File: config.mk
export PLATFORM = asap7
export DESIGN_NAME = uart_mem_bridge
export DESIGN_NICKNAME = d
export VERILOG_FILES = /design/src/rtl/uart_mem_bridge.sv
export SDC_FILE = /design/constraint.sdc
export NUM_CORES = 1
export LEC_CHECK = 0
export BUFFER_PORTS_ARGS = -buffer_cell BUFx2_ASAP7_75t_R
export CORE_MARGIN = 1
export CORE_UTILIZATION = 51
export CORNER = BC
export DETAILED_ROUTE_END_ITERATION = 10
export PLACE_DENSITY_LB_ADDON = 0.05
export SKIP_CTS_REPAIR_TIMING = 1
export SLEW_MARGIN = 0
export SYNTH_ARGS = -nofsm -noshare
export SYNTH_HDL_FRONTEND = slang
export SYNTH_SLANG_ARGS = --single-unit
export TNS_END_PERCENT = 1
File: constraint.sdc
# times in ps, capacitances in fF
create_clock -name clk_i -period 400 [get_ports clk_i]
set_clock_uncertainty 20 [all_clocks]
set_input_delay 40 -clock clk_i [delete_from_list [all_inputs] [get_ports clk_i]]
set_output_delay 40 -clock clk_i [all_outputs]
set_load 2 [all_outputs]
File: src/rtl/uart_mem_bridge.sv
// uart_mem_bridge
//
// CPU-side master for the UART memory protocol. A single native memory request
// from the core is turned into a command frame on the byte-wide TX stream. The
// bridge then collects the response from the RX stream and completes the request
// with a one-cycle mem_ready_o pulse. Only one request is outstanding at a time.
// Any protocol problem sets err_o. A timed-out read returns ErrWord, so the core
// never waits forever.
//
// Frames (multi-byte fields least-significant byte first):
//   read  : TX 77, addr[4]          ; RX data[4]
//   write : TX {2,wstrb}, addr[4], wdata[4] ; RX ack (C8)
//
// Ports:
//   clk_i, reset_i            clock, asynchronous active-high reset
//   mem_valid_i/mem_ready_o   core request valid / one-cycle completion pulse
//   mem_addr_i, mem_wdata_i   byte address, write data
//   mem_wstrb_i               byte strobes, 0 = read
//   mem_rdata_o               read data, held between reads
//   tx_tdata_o/tvalid/tready  byte stream towards the UART transmitter
//   rx_tdata_i/tvalid/tready  byte stream from the UART receiver (always ready)
//   err_o                     sticky protocol error, cleared only by reset
//
// state     | meaning
// ----------+-------------------------------------------------------------
// IDLE      | waiting for mem_valid_i; request fields are latched on accept
// SEND_CMD  | command byte on TX
// SEND_ADDR | four address bytes on TX
// SEND_DATA | four write-data bytes on TX (writes only)
// RECV_DATA | collecting four read-data bytes, timeout armed
// RECV_ACK  | waiting for the single ack byte, timeout armed
// DONE      | mem_ready_o pulse; no new request is accepted here

module uart_mem_bridge #(
    parameter int unsigned TimeoutCycles = 1000000,
    parameter logic [31:0] ErrWord       = 32'h00100073
) (
    input  logic        clk_i,
    input  logic        reset_i,
    input  logic        mem_valid_i,
    output logic        mem_ready_o,
    input  logic [31:0] mem_addr_i,
    input  logic [31:0] mem_wdata_i,
    input  logic [3:0]  mem_wstrb_i,
    output logic [31:0] mem_rdata_o,
    output logic [7:0]  tx_tdata_o,
    output logic        tx_tvalid_o,
    input  logic        tx_tready_i,
    input  logic [7:0]  rx_tdata_i,
    input  logic        rx_tvalid_i,
    output logic        rx_tready_o,
    output logic        err_o
);

    typedef enum logic [2:0] {
        IDLE,
        SEND_CMD,
        SEND_ADDR,
        SEND_DATA,
        RECV_DATA,
        RECV_ACK,
        DONE
    } state_t;

    localparam logic [7:0] ReadCmd = 8'h77;
    localparam logic [7:0] AckByte = 8'hC8;

    // The timer is a down-counter reloaded with TimeoutCycles-1 whenever a byte
    // moves (TX outside the receive states, or RX). It expires at the terminal
    // count of 1, so a silent responder completes exactly TimeoutCycles cycles
    // after the last byte that moved on either stream.
    localparam int unsigned TimerW       = (TimeoutCycles > 1) ? $clog2(TimeoutCycles) : 1;
    localparam int unsigned TimerLoadInt = (TimeoutCycles > 0) ? TimeoutCycles - 1 : 0;
    localparam logic [TimerW-1:0] TimerLoad = TimerW'(TimerLoadInt);

    state_t             state_q;
    state_t             state_d;
    logic [1:0]         byte_idx_q;
    logic [31:0]        addr_q;
    logic [31:0]        wdata_q;
    logic [3:0]         wstrb_q;
    logic [23:0]        rx_buf_q;
    logic [31:0]        rdata_q;
    logic               err_q;
    logic [TimerW-1:0]  timer_q;

    logic               is_write;
    logic               in_recv;
    logic               last_byte;
    logic               timer_expired;
    logic               tx_fire;

    assign is_write  = (wstrb_q != 4'h0);
    assign in_recv   = (state_q == RECV_DATA) || (state_q == RECV_ACK);
    assign last_byte = (byte_idx_q == 2'd3);
    assign tx_fire   = tx_tvalid_o && tx_tready_i;

    // A byte arriving on the terminal-count cycle wins over the timeout.
    assign timer_expired = (TimeoutCycles != 0) && in_recv && !rx_tvalid_i &&
                           ((timer_q == '0) || (timer_q == TimerW'(1)));

    assign mem_rdata_o = rdata_q;
    assign err_o       = err_q;
    assign rx_tready_o = 1'b1;

    always_ff @(posedge clk_i or posedge reset_i) begin
        if (reset_i) begin
            state_q <= IDLE;
        end else begin
            state_q <= state_d;
        end
    end

    // TX outputs are decoded from the state so a reset drops tx_tvalid_o at once
    // and the byte stays stable for as long as the state is stalled on tready.
    always_comb begin
        state_d     = state_q;
        tx_tvalid_o = 1'b0;
        tx_tdata_o  = 8'h00;
        mem_ready_o = 1'b0;
        case (state_q)
            IDLE: begin
                if (mem_valid_i) begin
                    state_d = SEND_CMD;
                end
            end
            SEND_CMD: begin
                tx_tvalid_o = 1'b1;
                tx_tdata_o  = is_write ? {4'h2, wstrb_q} : ReadCmd;
                if (tx_tready_i) begin
                    state_d = SEND_ADDR;
                end
            end
            SEND_ADDR: begin
                tx_tvalid_o = 1'b1;
                tx_tdata_o  = addr_q[{byte_idx_q, 3'b000} +: 8];
                if (tx_tready_i && last_byte) begin
                    state_d = is_write ? SEND_DATA : RECV_DATA;
                end
            end
            SEND_DATA: begin
                tx_tvalid_o = 1'b1;
                tx_tdata_o  = wdata_q[{byte_idx_q, 3'b000} +: 8];
                if (tx_tready_i && last_byte) begin
                    state_d = RECV_ACK;
                end
            end
            RECV_DATA: begin
                if ((rx_tvalid_i && last_byte) || timer_expired) begin
                    state_d = DONE;
                end
            end
            RECV_ACK: begin
                if (rx_tvalid_i || timer_expired) begin
                    state_d = DONE;
                end
            end
            DONE: begin
                mem_ready_o = 1'b1;
                state_d     = IDLE;
            end
            default: begin
                state_d = IDLE;
            end
        endcase
    end

    always_ff @(posedge clk_i or posedge reset_i) begin
        if (reset_i) begin
            byte_idx_q <= 2'd0;
            addr_q     <= 32'h0;
            wdata_q    <= 32'h0;
            wstrb_q    <= 4'h0;
            rx_buf_q   <= 24'h0;
            rdata_q    <= 32'h0;
            err_q      <= 1'b0;
            timer_q    <= '0;
        end else begin
            if ((state_q == IDLE) && mem_valid_i) begin
                addr_q  <= mem_addr_i;
                wdata_q <= mem_wdata_i;
                wstrb_q <= mem_wstrb_i;
            end

            // The index restarts on every state change, so each field begins at byte 0.
            if (state_d != state_q) begin
                byte_idx_q <= 2'd0;
            end else if ((tx_fire && ((state_q == SEND_ADDR) || (state_q == SEND_DATA))) ||
                         (rx_tvalid_i && (state_q == RECV_DATA))) begin
                byte_idx_q <= byte_idx_q + 2'd1;
            end

            // Partial read data is kept apart from rdata_q, so the core keeps
            // seeing the previous word until the new one is complete.
            if ((state_q == RECV_DATA) && rx_tvalid_i) begin
                case (byte_idx_q)
                    2'd0:    rx_buf_q[7:0]   <= rx_tdata_i;
                    2'd1:    rx_buf_q[15:8]  <= rx_tdata_i;
                    2'd2:    rx_buf_q[23:16] <= rx_tdata_i;
                    default: rdata_q         <= {rx_tdata_i, rx_buf_q};
                endcase
            end else if ((state_q == RECV_DATA) && timer_expired) begin
                rdata_q <= ErrWord;
            end

            if (rx_tvalid_i && !in_recv) begin
                err_q <= 1'b1;
            end
            if ((state_q == RECV_ACK) && rx_tvalid_i && (rx_tdata_i != AckByte)) begin
                err_q <= 1'b1;
            end
            if (timer_expired) begin
                err_q <= 1'b1;
            end

            if (!in_recv || rx_tvalid_i) begin
                timer_q <= TimerLoad;
            end else if (timer_q != '0) begin
                timer_q <= timer_q - TimerW'(1);
            end
        end
    end

endmodule
==> metrics.md, run 1 <==
| Metric | Value |
|---|---|
| Cell Int Power | `1.60 mW` |
| Slowest CP cell | `OA211x2` |
| Post-Layout Cell Count | `1,310` |
| CP Buf/Inv Count | `3` |
| Setup TNS | `0 ps` |
| Final HPWL DP | `1.55 mm` |
| Crit-path cells | `BUFx3 -> INVx1 -> OA211x2 -> OR3x1 -> AND3x1 -> OA21x2 -> BUFx2` |
| RePlAce Congestion | `0.569` |
| Clock-pin slew on the worst setup and hold paths | `13 ps` |
| Wire per inst | `1.83 µm` |
| Mapped cell area | `109 µm²` |
| Vias per std cell | `6.46` |
| CTS tree | `done` |
| Sink Count | `150` |
| Post-synth top cells | `DFFASRHQNx1, NAND2x1, OA21x2` |
| Pin count of the biggest net entering global routing | `78` |
| Status | `finished with violations` |
| P_sw | `0.799 mW` |
| Root buffer cell | `BUFx4` |
| H-tree depth | `4` |
| Vias in the first global route | `7,050` |
| Top-area cell type share of the netlist area | `52.4%` |
| Fin crit period | `357 ps` |
| Distinct cell type count after synthesis | `35` |
| Worst-Skew Late Latency | `62 ps` |
| Core area | `208 µm²` |
| Synth area leader | `DFFASRHQNx1` |
| Slew HR | `30.0%` |
| Synth Flop Type | `DFFASRHQNx1` |
| Congestion Overflow GR | `0` |
| Max Slew Vio Count | `0` |
| Syn Inst Count | `715` |
| Crit path kind | `reg -> out` |
| Slew of the pin with the lowest slew margin | `224 ps` |
| CP startpoint kind | `register` |
| Yosys reg bits | `150` |
| Worst Setup End Kind | `primary output` |
| Remaining DRCs | `0` |
| Maxcap violations | `0` |
| Switching Fraction | `33.3%` |
| Clock power frac | `22.7%` |
| Setup violators final | `0` |
| # IOs | `125` |
| Worst Path Required | `340 ps` |
| Post-synth ARST share | `100%` |
| Overall power | `2.40 mW` |
| DR iter-0 viols | `226` |
| Diodes inserted | `0` |
| Delay-heaviest family, CP | `buffers and inverters` |
| Worst hold path class | `in -> async` |
| Worst VDD drop | `5.53 mV` |
| Part of the Yosys area used for sequential elements | `52.4%` |
| YS warnings | `1` |
| Static leakage | `80.6 nW` |
| Die width | `16.6 µm` |
| Pwr dens | `16,300 mW/mm²` |
| Combinational Power Share | `42.1%` |
| Final wirelength | `2.40 mm` |
| Global Route Usage Sum | `9.80%` |
| Critical path's largest stage delay | `48 ps` |
| Die Height | `16.6 µm` |
| Final hold vios | `32` |
| Area of the die | `275 µm²` |
| Synth area leaders | `DFFASRHQNx1, NAND2x1, OA21x2, OA211x2, INVx1` |
| Area growth syn-to-layout | `35.1%` |
| Drt first pass iters | `4` |
| Period utilization | `89.3%` |
| Detail Route Antenna Nets | `0` |
| First-pass GRT wire length | `3.55 mm` |
| Seq pwr share | `35.2%` |
| CP Max Fanout | `21` |
| Syn avg cell area | `0.152 µm²` |
| Max Clk Rate | `2.80 GHz` |
| Final hold slack | `-17.6 ps` |
| Failing checks | `negative hold slack` |
| Final nets | `1,272` |
| Worst Path Arrival | `297 ps` |
| Clock buffer count from CTS | `17` |
| Count leader, synth | `DFFASRHQNx1` |
| Dpl cells | `1,058` |
| Share of layout cells above drive strength 1 | `46.4%` |
| Clock buffer depth | `2` |
| Cell Rows | `53` |
| Effective utilization at floorplan | `52.2%` |
| # port buffers | `123` |
| Vias | `8,460` |
| Unrepaired setup endpoints after global routing | `no` |
-- cell families after synthesis --
kind of cell / after synthesis / share of synthesized area (%)
buf+inv: 123 / 6.32
simple gates: 231 / 19.3
xor+xnor: 13 / 1.96
other cells: 1 / 0.0403
compound gates: 197 / 20.0
flops: 150 / 52.4
-- registers in the layout, indices dropped and copies added, names as in the netlist --
register / count
byte_idx_q: 2
wdata_q: 32
state_q: 3
rx_buf_q: 24
mem_rdata_o: 32
wstrb_q: 4
timer_q: 20
addr_q: 32
err_o: 1
-- area by class of cell --
type | count | area [µm²]
Fill cell | 1037 | 61.2
Sequential cell | 150 | 56.9
Multi-Input combinational cell | 441 | 44.9
Timing Repair Buffer | 354 | 26.1
Tie cell | 151 | 6.60
Clock buffer | 19 | 3.78
Inverter | 76 | 3.37
Tap cell | 106 | 3.09
Clock inverter | 13 | 1.95
-- worst paths after layout --
kind / slack (ps) / start / endpoint / cells after the start
worst max-delay path: 43 / byte_idx_q[0] / tx_tdata_o[4] / 7
worst min-delay path: -18 / reset_i / addr_q[25] / 2
worst max register to register: 91 / state_q[1] / addr_q[30] / 6
worst min register to register: 18 / rx_buf_q[9] / mem_rdata_o[9] / 1
max in group asynchronous: 257 / reset_i / mem_rdata_o[0] / 3
min in group clk_i: -5 / rx_tvalid_i / state_q[0] / 4
-- cells in the final DEF, fill, tap and decap left out, types with 4 or more instances in the layout --
cell type,count
NAND2x1,133
AND4x1,6
AND5x1,4
AOI21x1,13
XNOR2x2,6
INVx1,74
AND4x2,4
INVx5,5
NOR2x1,6
AND3x1,25
AO21x1,15
BUFx10,16
INVx4,4
AO32x1,13
DFFASRHQNx1,150
OAI21x1,5
TIEHIx1,151
BUFx2,343
AND2x2,14
OR2x2,5
OR3x1,23
BUFx3,8
OAI22x1,18
OA211x2,30
OA21x2,101
XOR2x2,4
-- metrics by stage --
step	setup WS, ps	cell area (µm²)	util (%)	hold WS (ps)
after floorplan	59.1	115	-	17.7
after global placement	111	125	60.1	18.9
after detailed placement	107	125	60.1	19.0
after CTS	43.1	131	62.8	-31.9
after global routing	31.4	147	70.6	-13.6
final	42.9	147	70.6	-17.6
-- per-layer routing --
layer  global-route usage, %  wire length (µm)  vias to the layer above
M7                         0                 0                        -
M6                         0                 0                        0
M5                      3.20                82                        0
M4                      2.72               226                       77
M3                      19.4              1240                      531
M2                      22.9               848                     4660
M1                         -                 -                     3192
-- power by group through the flow --
stage,Sequential (mW),Clock [mW],Combinational (mW)
global placement,0.853,0,0.817
detailed placement,0.853,0,0.822
global route,0.851,0.566,1.05
CTS,0.843,0.548,0.825
finish,0.844,0.544,1.01
floorplan,0.828,0,0.720
-- worst reg2reg max path: stages, from the launching register on --
cell	delay, ps
DFFASRHQNx1	82
NAND2x1	22
OR3x4	65
BUFx6f	47
NAND2x1	29
OA21x2	17
BUFx2	13
No activity file was read; power rests on OpenSTA's default activity.
==> run 2: changes to the inputs <==
- ABC_AREA: unset -> 1
- SETUP_SLACK_MARGIN: unset -> 30.0
==> run 2 against run 1 <==
The flow still finishes with violations (negative hold slack). Fmax grew 4.1%. Sequential power shrank 4.6%. Flip-flop and latch count is the same. First-iteration DRC count grew 27%. Via count shrank 2.0%. Non-clock buffer count grew 3. Clock power grew 8.3%. Critical path depth grew 3. Final cell count grew 4.3%. Area after synthesis shrank 0.21%. Setup slack gained 14 ps.
==> metrics.md, run 2 <==
| Metric | Value |
|---|---|
| Count leader, synth | `INVx1` |
| Diodes inserted | `0` |
| Vias per std cell | `6.07` |
| Final HPWL DP | `1.48 mm` |
| M4 Wirelength | `187 µm` |
| Status | `finished with violations` |
| Worst-Skew Late Latency | `64 ps` |
| Yosys reg bits | `150` |
| Unrepaired setup endpoints after global routing | `no` |
| Clock buffer depth | `2` |
| CP startpoint kind | `register` |
| Most frequent cells in the layout | `BUFx2, TIEHIx1, INVx1, DFFASRHQNx1, AO21x1` |
| Pre-CTS setup slack | `73.7 ps` |
| Sink Count | `150` |
| Detail Route Antenna Nets | `0` |
| Fin crit period | `343 ps` |
| Final hold vios | `31` |
| Worst Setup End Kind | `register` |
| Wire per inst | `1.68 µm` |
| Synth area leaders | `DFFASRHQNx1, AO21x1, NOR2x1, AO22x1, INVx1` |
| Die width | `16.6 µm` |
| Area of the die | `275 µm²` |
| RePlAce Congestion | `0.554` |
| Maxcap violations | `0` |
| Effective utilization at floorplan | `52.1%` |
| Worst Path Arrival | `372 ps` |
| Drt first pass iters | `4` |
| Pin count of the biggest net entering global routing | `137` |
| Setup TNS | `0 ps` |
| Part of the Yosys area used for sequential elements | `52.5%` |
| Final wirelength | `2.29 mm` |
| Cell Rows | `53` |
| WL M3 | `1.17 mm` |
| Vias in the first global route | `6,725` |
| Slew HR | `23.8%` |
| # IOs | `125` |
| CP Max Fanout | `27` |
| Global Route Usage Sum | `9.16%` |
| Max Slew Vio Count | `0` |
| Synth area leader | `DFFASRHQNx1` |
| Slew of the pin with the lowest slew margin | `244 ps` |
| Setup violators final | `0` |
| Clock-pin slew on the worst setup and hold paths | `14 ps` |
| Clock buffer count from CTS | `17` |
| Final nets | `1,328` |
| CTS tree | `done` |
| WL M2 | `859 µm` |
| YS warnings | `1` |
| Fin worst setup slack | `56.9 ps` |
| Post-synth top cells | `INVx1, DFFASRHQNx1, AO21x1` |
| Remaining DRCs | `0` |
| First-pass GRT wire length | `3.26 mm` |
| Syn Inst Count | `756` |
| Area growth syn-to-layout | `35.8%` |
| # port buffers | `123` |
| Synth Flop Type | `DFFASRHQNx1` |
| Vias | `8,294` |
| Max Clk Rate | `2.91 GHz` |
| Crit path kind | `reg -> reg` |
| Root buffer cell | `BUFx4` |
| Failing checks | `negative hold slack` |
| Mapped cell area | `108 µm²` |
| Share of layout cells above drive strength 1 | `35.5%` |
| Die Height | `16.6 µm` |
| Final hold slack | `-22.3 ps` |
| Cell mode on critical path | `BUFx3` |
| Slowest CP cell | `DFFASRHQNx1` |
| Worst hold path class | `in -> async` |
| H-tree depth | `4` |
| Critical path's largest stage delay | `63 ps` |
| Pwr dens | `15,500 mW/mm²` |
| DR iter-0 viols | `287` |
| Post-synth ARST share | `100%` |
| Distinct cell type count after synthesis | `31` |
| Congestion Overflow GR | `0` |
| Static leakage | `71.1 nW` |
| Worst VDD drop | `4.76 mV` |
| Most common cell after layout, fill and taps aside | `BUFx2` |
| Crit-path cells | `NAND2x2 -> INVx2 -> NAND2x1 -> NOR2x1 -> BUFx3 -> AND2x2 -> AOI21x1 -> BUFx3 -> AO22x1 -> BUFx2` |
| Worst Path Required | `429 ps` |
| Top-area cell type share of the netlist area | `52.5%` |
| Period utilization | `85.8%` |
| Core area | `208 µm²` |
| Syn avg cell area | `0.143 µm²` |
==> run 2: cell types whose count changed after synthesis, moves of 18 or more <==
cell	change
AO21x1	+92
AO22x1	+57
INVx1	+76
NAND2x1	-100
NOR2x1	+98
OA211x2	-26
OA21x2	-81
OAI22x1	-18
OR3x1	-19
==> run 2: area by class of cell <==
cell class	count	area, µm²
repair buffers	357	26.2
inverters	155	6.88
tie cells	151	6.60
clock inverters	7	0.642
clock buffers	25	4.96
fillers	1124	60.7
multi-input cells	415	41.9
flip-flops and latches	150	56.9
well taps	106	3.09
==> run 2: metrics by stage <==
step	power, mW	utilization, %	instances	area [µm²]
2_1_floorplan	1.38	-	906	115
3_3_place_gp	1.50	60.1	1105	125
3_5_place_dp	1.50	60.1	1105	125
4_1_cts	2.09	62.8	1137	130
5_1_grt	2.35	70.8	1366	147
6_report	2.28	70.8	1366	147
==> run 2: critical path: cells and delay by family (launching register included) <==
kind	cells	cell delay, ps
flops	1	63
simple gates	4	87
compound gates	2	73
buf+inv	4	79
==> run 2: worst paths after layout <==
kind	from	to	slack [ps]	depth (start not counted)
hold reg to reg	mem_rdata_o[1]	mem_rdata_o[1]	18	1
setup / recovery	state_q[1]	mem_rdata_o[27]	57	10
hold / removal	reset_i	timer_q[5]	-22	2
setup reg to reg	state_q[1]	mem_rdata_o[27]	57	10
max in group asynchronous	reset_i	state_q[2]	256	3
min in group clk_i	rx_tvalid_i	timer_q[14]	-12	2
==> run 2: kinds of logic after synthesis <==
group / after synthesis / synth area share (%)
AOI/OAI and AO/OA: 221 / 21.6
buffers and inverters: 190 / 8.81
and+or+nand+nor: 185 / 15.7
DFF: 150 / 52.5
xor gates and xnor gates: 9 / 1.33
other: 1 / 0.0404
==> run 2: power by group <==
part	total (mW)	internal (mW)	leakage, nW	switching [mW]
Combinational	0.888	0.500	48.8	0.388
Sequential	0.805	0.682	17.1	0.122
Clock	0.589	0.356	5.19	0.232
Total	2.28	1.54	71.1	0.742
==> run 2: layer usage <==
layer	share of wire, %	global-route usage, %	vias up
M4	8.2	3.08	80
M1	-	-	3246
M6	0	0	0
M5	3.4	2.94	0
M3	51	17.7	420
M7	0	0	-
M2	37	21.5	4548
==> run 3: changes to the inputs <==
- PLACE_DENSITY_LB_ADDON: 0.05 -> 0.15
==> run 3 against run 2 <==
Hold slack gained 8.2 ps. The flow still finishes with violations (negative hold slack). Critical path depth shrank 4. Clock-buffer cell count shrank 7. Setup slack gained 8.7 ps. Sequential share of layout area is essentially flat. Cell area is essentially flat. Highest routed layer unchanged. Global-route usage grew 0.20 points. Total power shrank 2.2%. Clock power shrank 9.3%. Critical endpoint is now tx_tdata_o[3]. Largest cell class unchanged. Non-clock buffer count grew 3. Sequential power is essentially flat.
==> metrics.md, run 3 (synthesis gave the netlist of run 2 again) <==
| Metric | Value |
|---|---|
| Worst Setup End Kind | `primary output` |
| Vias in the first global route | `6,726` |
| Seq pwr share | `36.0%` |
| Final wirelength | `2.34 mm` |
| Drt first pass iters | `3` |
| Failing checks | `negative hold slack` |
| Clock power frac | `24.0%` |
| RePlAce Congestion | `0.556` |
| Final nets | `1,331` |
| Max Clk Rate | `2.99 GHz` |
| Slew of the pin with the lowest slew margin | `135 ps` |
| Slew HR | `57.9%` |
| Vias | `8,437` |
| Maxcap violations | `0` |
| Worst Path Arrival | `274 ps` |
| Effective utilization at floorplan | `52.1%` |
| Final hold vios | `4` |
| Wire per inst | `1.71 µm` |
| Remaining DRCs | `0` |
| Global Route Usage Sum | `9.36%` |
| Final hold slack | `-14.1 ps` |
| Most common cell after layout, fill and taps aside | `BUFx2` |
| # IOs | `125` |
| Worst-Skew Late Latency | `63 ps` |
| Root buffer cell | `BUFx4` |
| Period utilization | `83.6%` |
| Status | `finished with violations` |
| Static leakage | `70.8 nW` |
| Detail Route Antenna Nets | `0` |
| Worst VDD drop | `5.34 mV` |
| M4 Wirelength | `263 µm` |
| Cell Int Power | `1.46 mW` |
| Post-route cell area | `147 µm²` |
| Unrepaired setup endpoints after global routing | `no` |
| Worst hold path class | `in -> reg` |
| Combinational Power Share | `40.0%` |
| Clock buffer count from CTS | `17` |
| Clock-pin slew on the worst setup and hold paths | `12 ps` |
| Vias per std cell | `6.16` |
| P_sw | `0.771 mW` |
| CP Max Fanout | `17` |
| Congestion Overflow GR | `0` |
| Overall power | `2.23 mW` |
| Die Height | `16.6 µm` |
| H-tree depth | `4` |
| Pwr dens | `15,100 mW/mm²` |
| DR iter-0 viols | `180` |
| CTS tree | `done` |
| Diodes inserted | `0` |
| Most frequent cells in the layout | `BUFx2, TIEHIx1, INVx1, DFFASRHQNx1, AO21x1` |
| Pin count of the biggest net entering global routing | `79` |
| Cell Area, Placed | `125 µm²` |
| Worst Path Required | `340 ps` |
| Core area | `208 µm²` |
| Setup violators final | `0` |
| Max Slew Vio Count | `0` |
| WL M3 | `1.16 mm` |
| Fin crit period | `334 ps` |
| Area of the die | `275 µm²` |
| # port buffers | `123` |
| Cell Rows | `53` |
| Setup TNS | `0 ps` |
| Area growth syn-to-layout | `35.9%` |
| Final HPWL DP | `1.49 mm` |
| Sink Count | `150` |
| Filler instances | `1,089` |
| Crit path kind | `reg -> out` |
| Switching Fraction | `34.6%` |
| WL M2 | `865 µm` |
| CP startpoint kind | `register` |
| Share of layout cells above drive strength 1 | `35.6%` |
| First-pass GRT wire length | `3.35 mm` |
| Clock buffer depth | `2` |
| Die width | `16.6 µm` |
-- run 3: cell types whose count changed in the layout (fill, tap and decap cells not counted), sizes merged --
cell | before | now
BUF | 382 | 378
CKINVDC | 0 | 2
INV | 162 | 167
-- run 3: worst paths after layout --
path	from	endpoint	slack, ps	cells after the start
min in group asynchronous	reset_i	wdata_q[8]	8	5
max reg2reg	state_q[1]	mem_rdata_o[31]	66	10
min	tx_tready_i	state_q[2]	-14	3
min reg2reg	mem_rdata_o[6]	mem_rdata_o[6]	18	1
max in group asynchronous	reset_i	timer_q[8]	262	6
max	byte_idx_q[0]	tx_tdata_o[3]	66	6
-- run 3: routing by layer --
layer	part of all wire, %	up-vias	global-route usage [%]
M1	-	3252	-
M2	37	4549	23.4
M3	49	564	17.3
M4	11	72	3.45
M5	2.3	0	2.21
M6	0	0	0
M7	0	-	0
-- run 3: critical path, stage by stage (launching register included) --
cell	delay, ps
DFFASRHQNx1	56
INVx1	19
NOR2x1	37
AO22x1	33
AO221x1	24
AO221x1	22
BUFx2	17
-- run 3: power groups by stage --
| stage | logic [mW] | registers, mW | clock network [mW] |
|---|---|---|---|
| 6_report | 0.892 | 0.803 | 0.534 |
| 5_1_grt | 0.932 | 0.811 | 0.555 |
| 4_1_cts | 0.690 | 0.802 | 0.536 |
| 3_5_place_dp | 0.687 | 0.812 | 0 |
| 3_3_place_gp | 0.686 | 0.811 | 0 |
| 2_1_floorplan | 0.585 | 0.798 | 0 |
-- run 3: layout make-up --
type / count / area, µm² / area share, %
multi-input cells: 415 / 41.9 / 28.5
tie cells: 151 / 6.60 / 4.48
well taps: 106 / 3.09 / 2.10
inverters: 155 / 6.88 / 4.67
repair buffers: 360 / 26.5 / 18.0
clock buffers: 18 / 3.60 / 2.45
clock inverters: 14 / 1.79 / 1.22
flip-flops and latches: 150 / 56.9 / 38.6
-- run 3: per-stage QoR --
step / hold slack, ps / cells / worst slack, ps / util (%)
CTS: -33.2 / 1140 / 66.1 / 62.8
global placement: 18.4 / 1108 / 82.4 / 60.2
finish: -14.1 / 1369 / 65.6 / 70.9
global route: -15.9 / 1369 / 47.5 / 70.9
floorplan: 16.9 / 906 / 59.1 / -
detailed placement: 18.7 / 1108 / 75.8 / 60.2
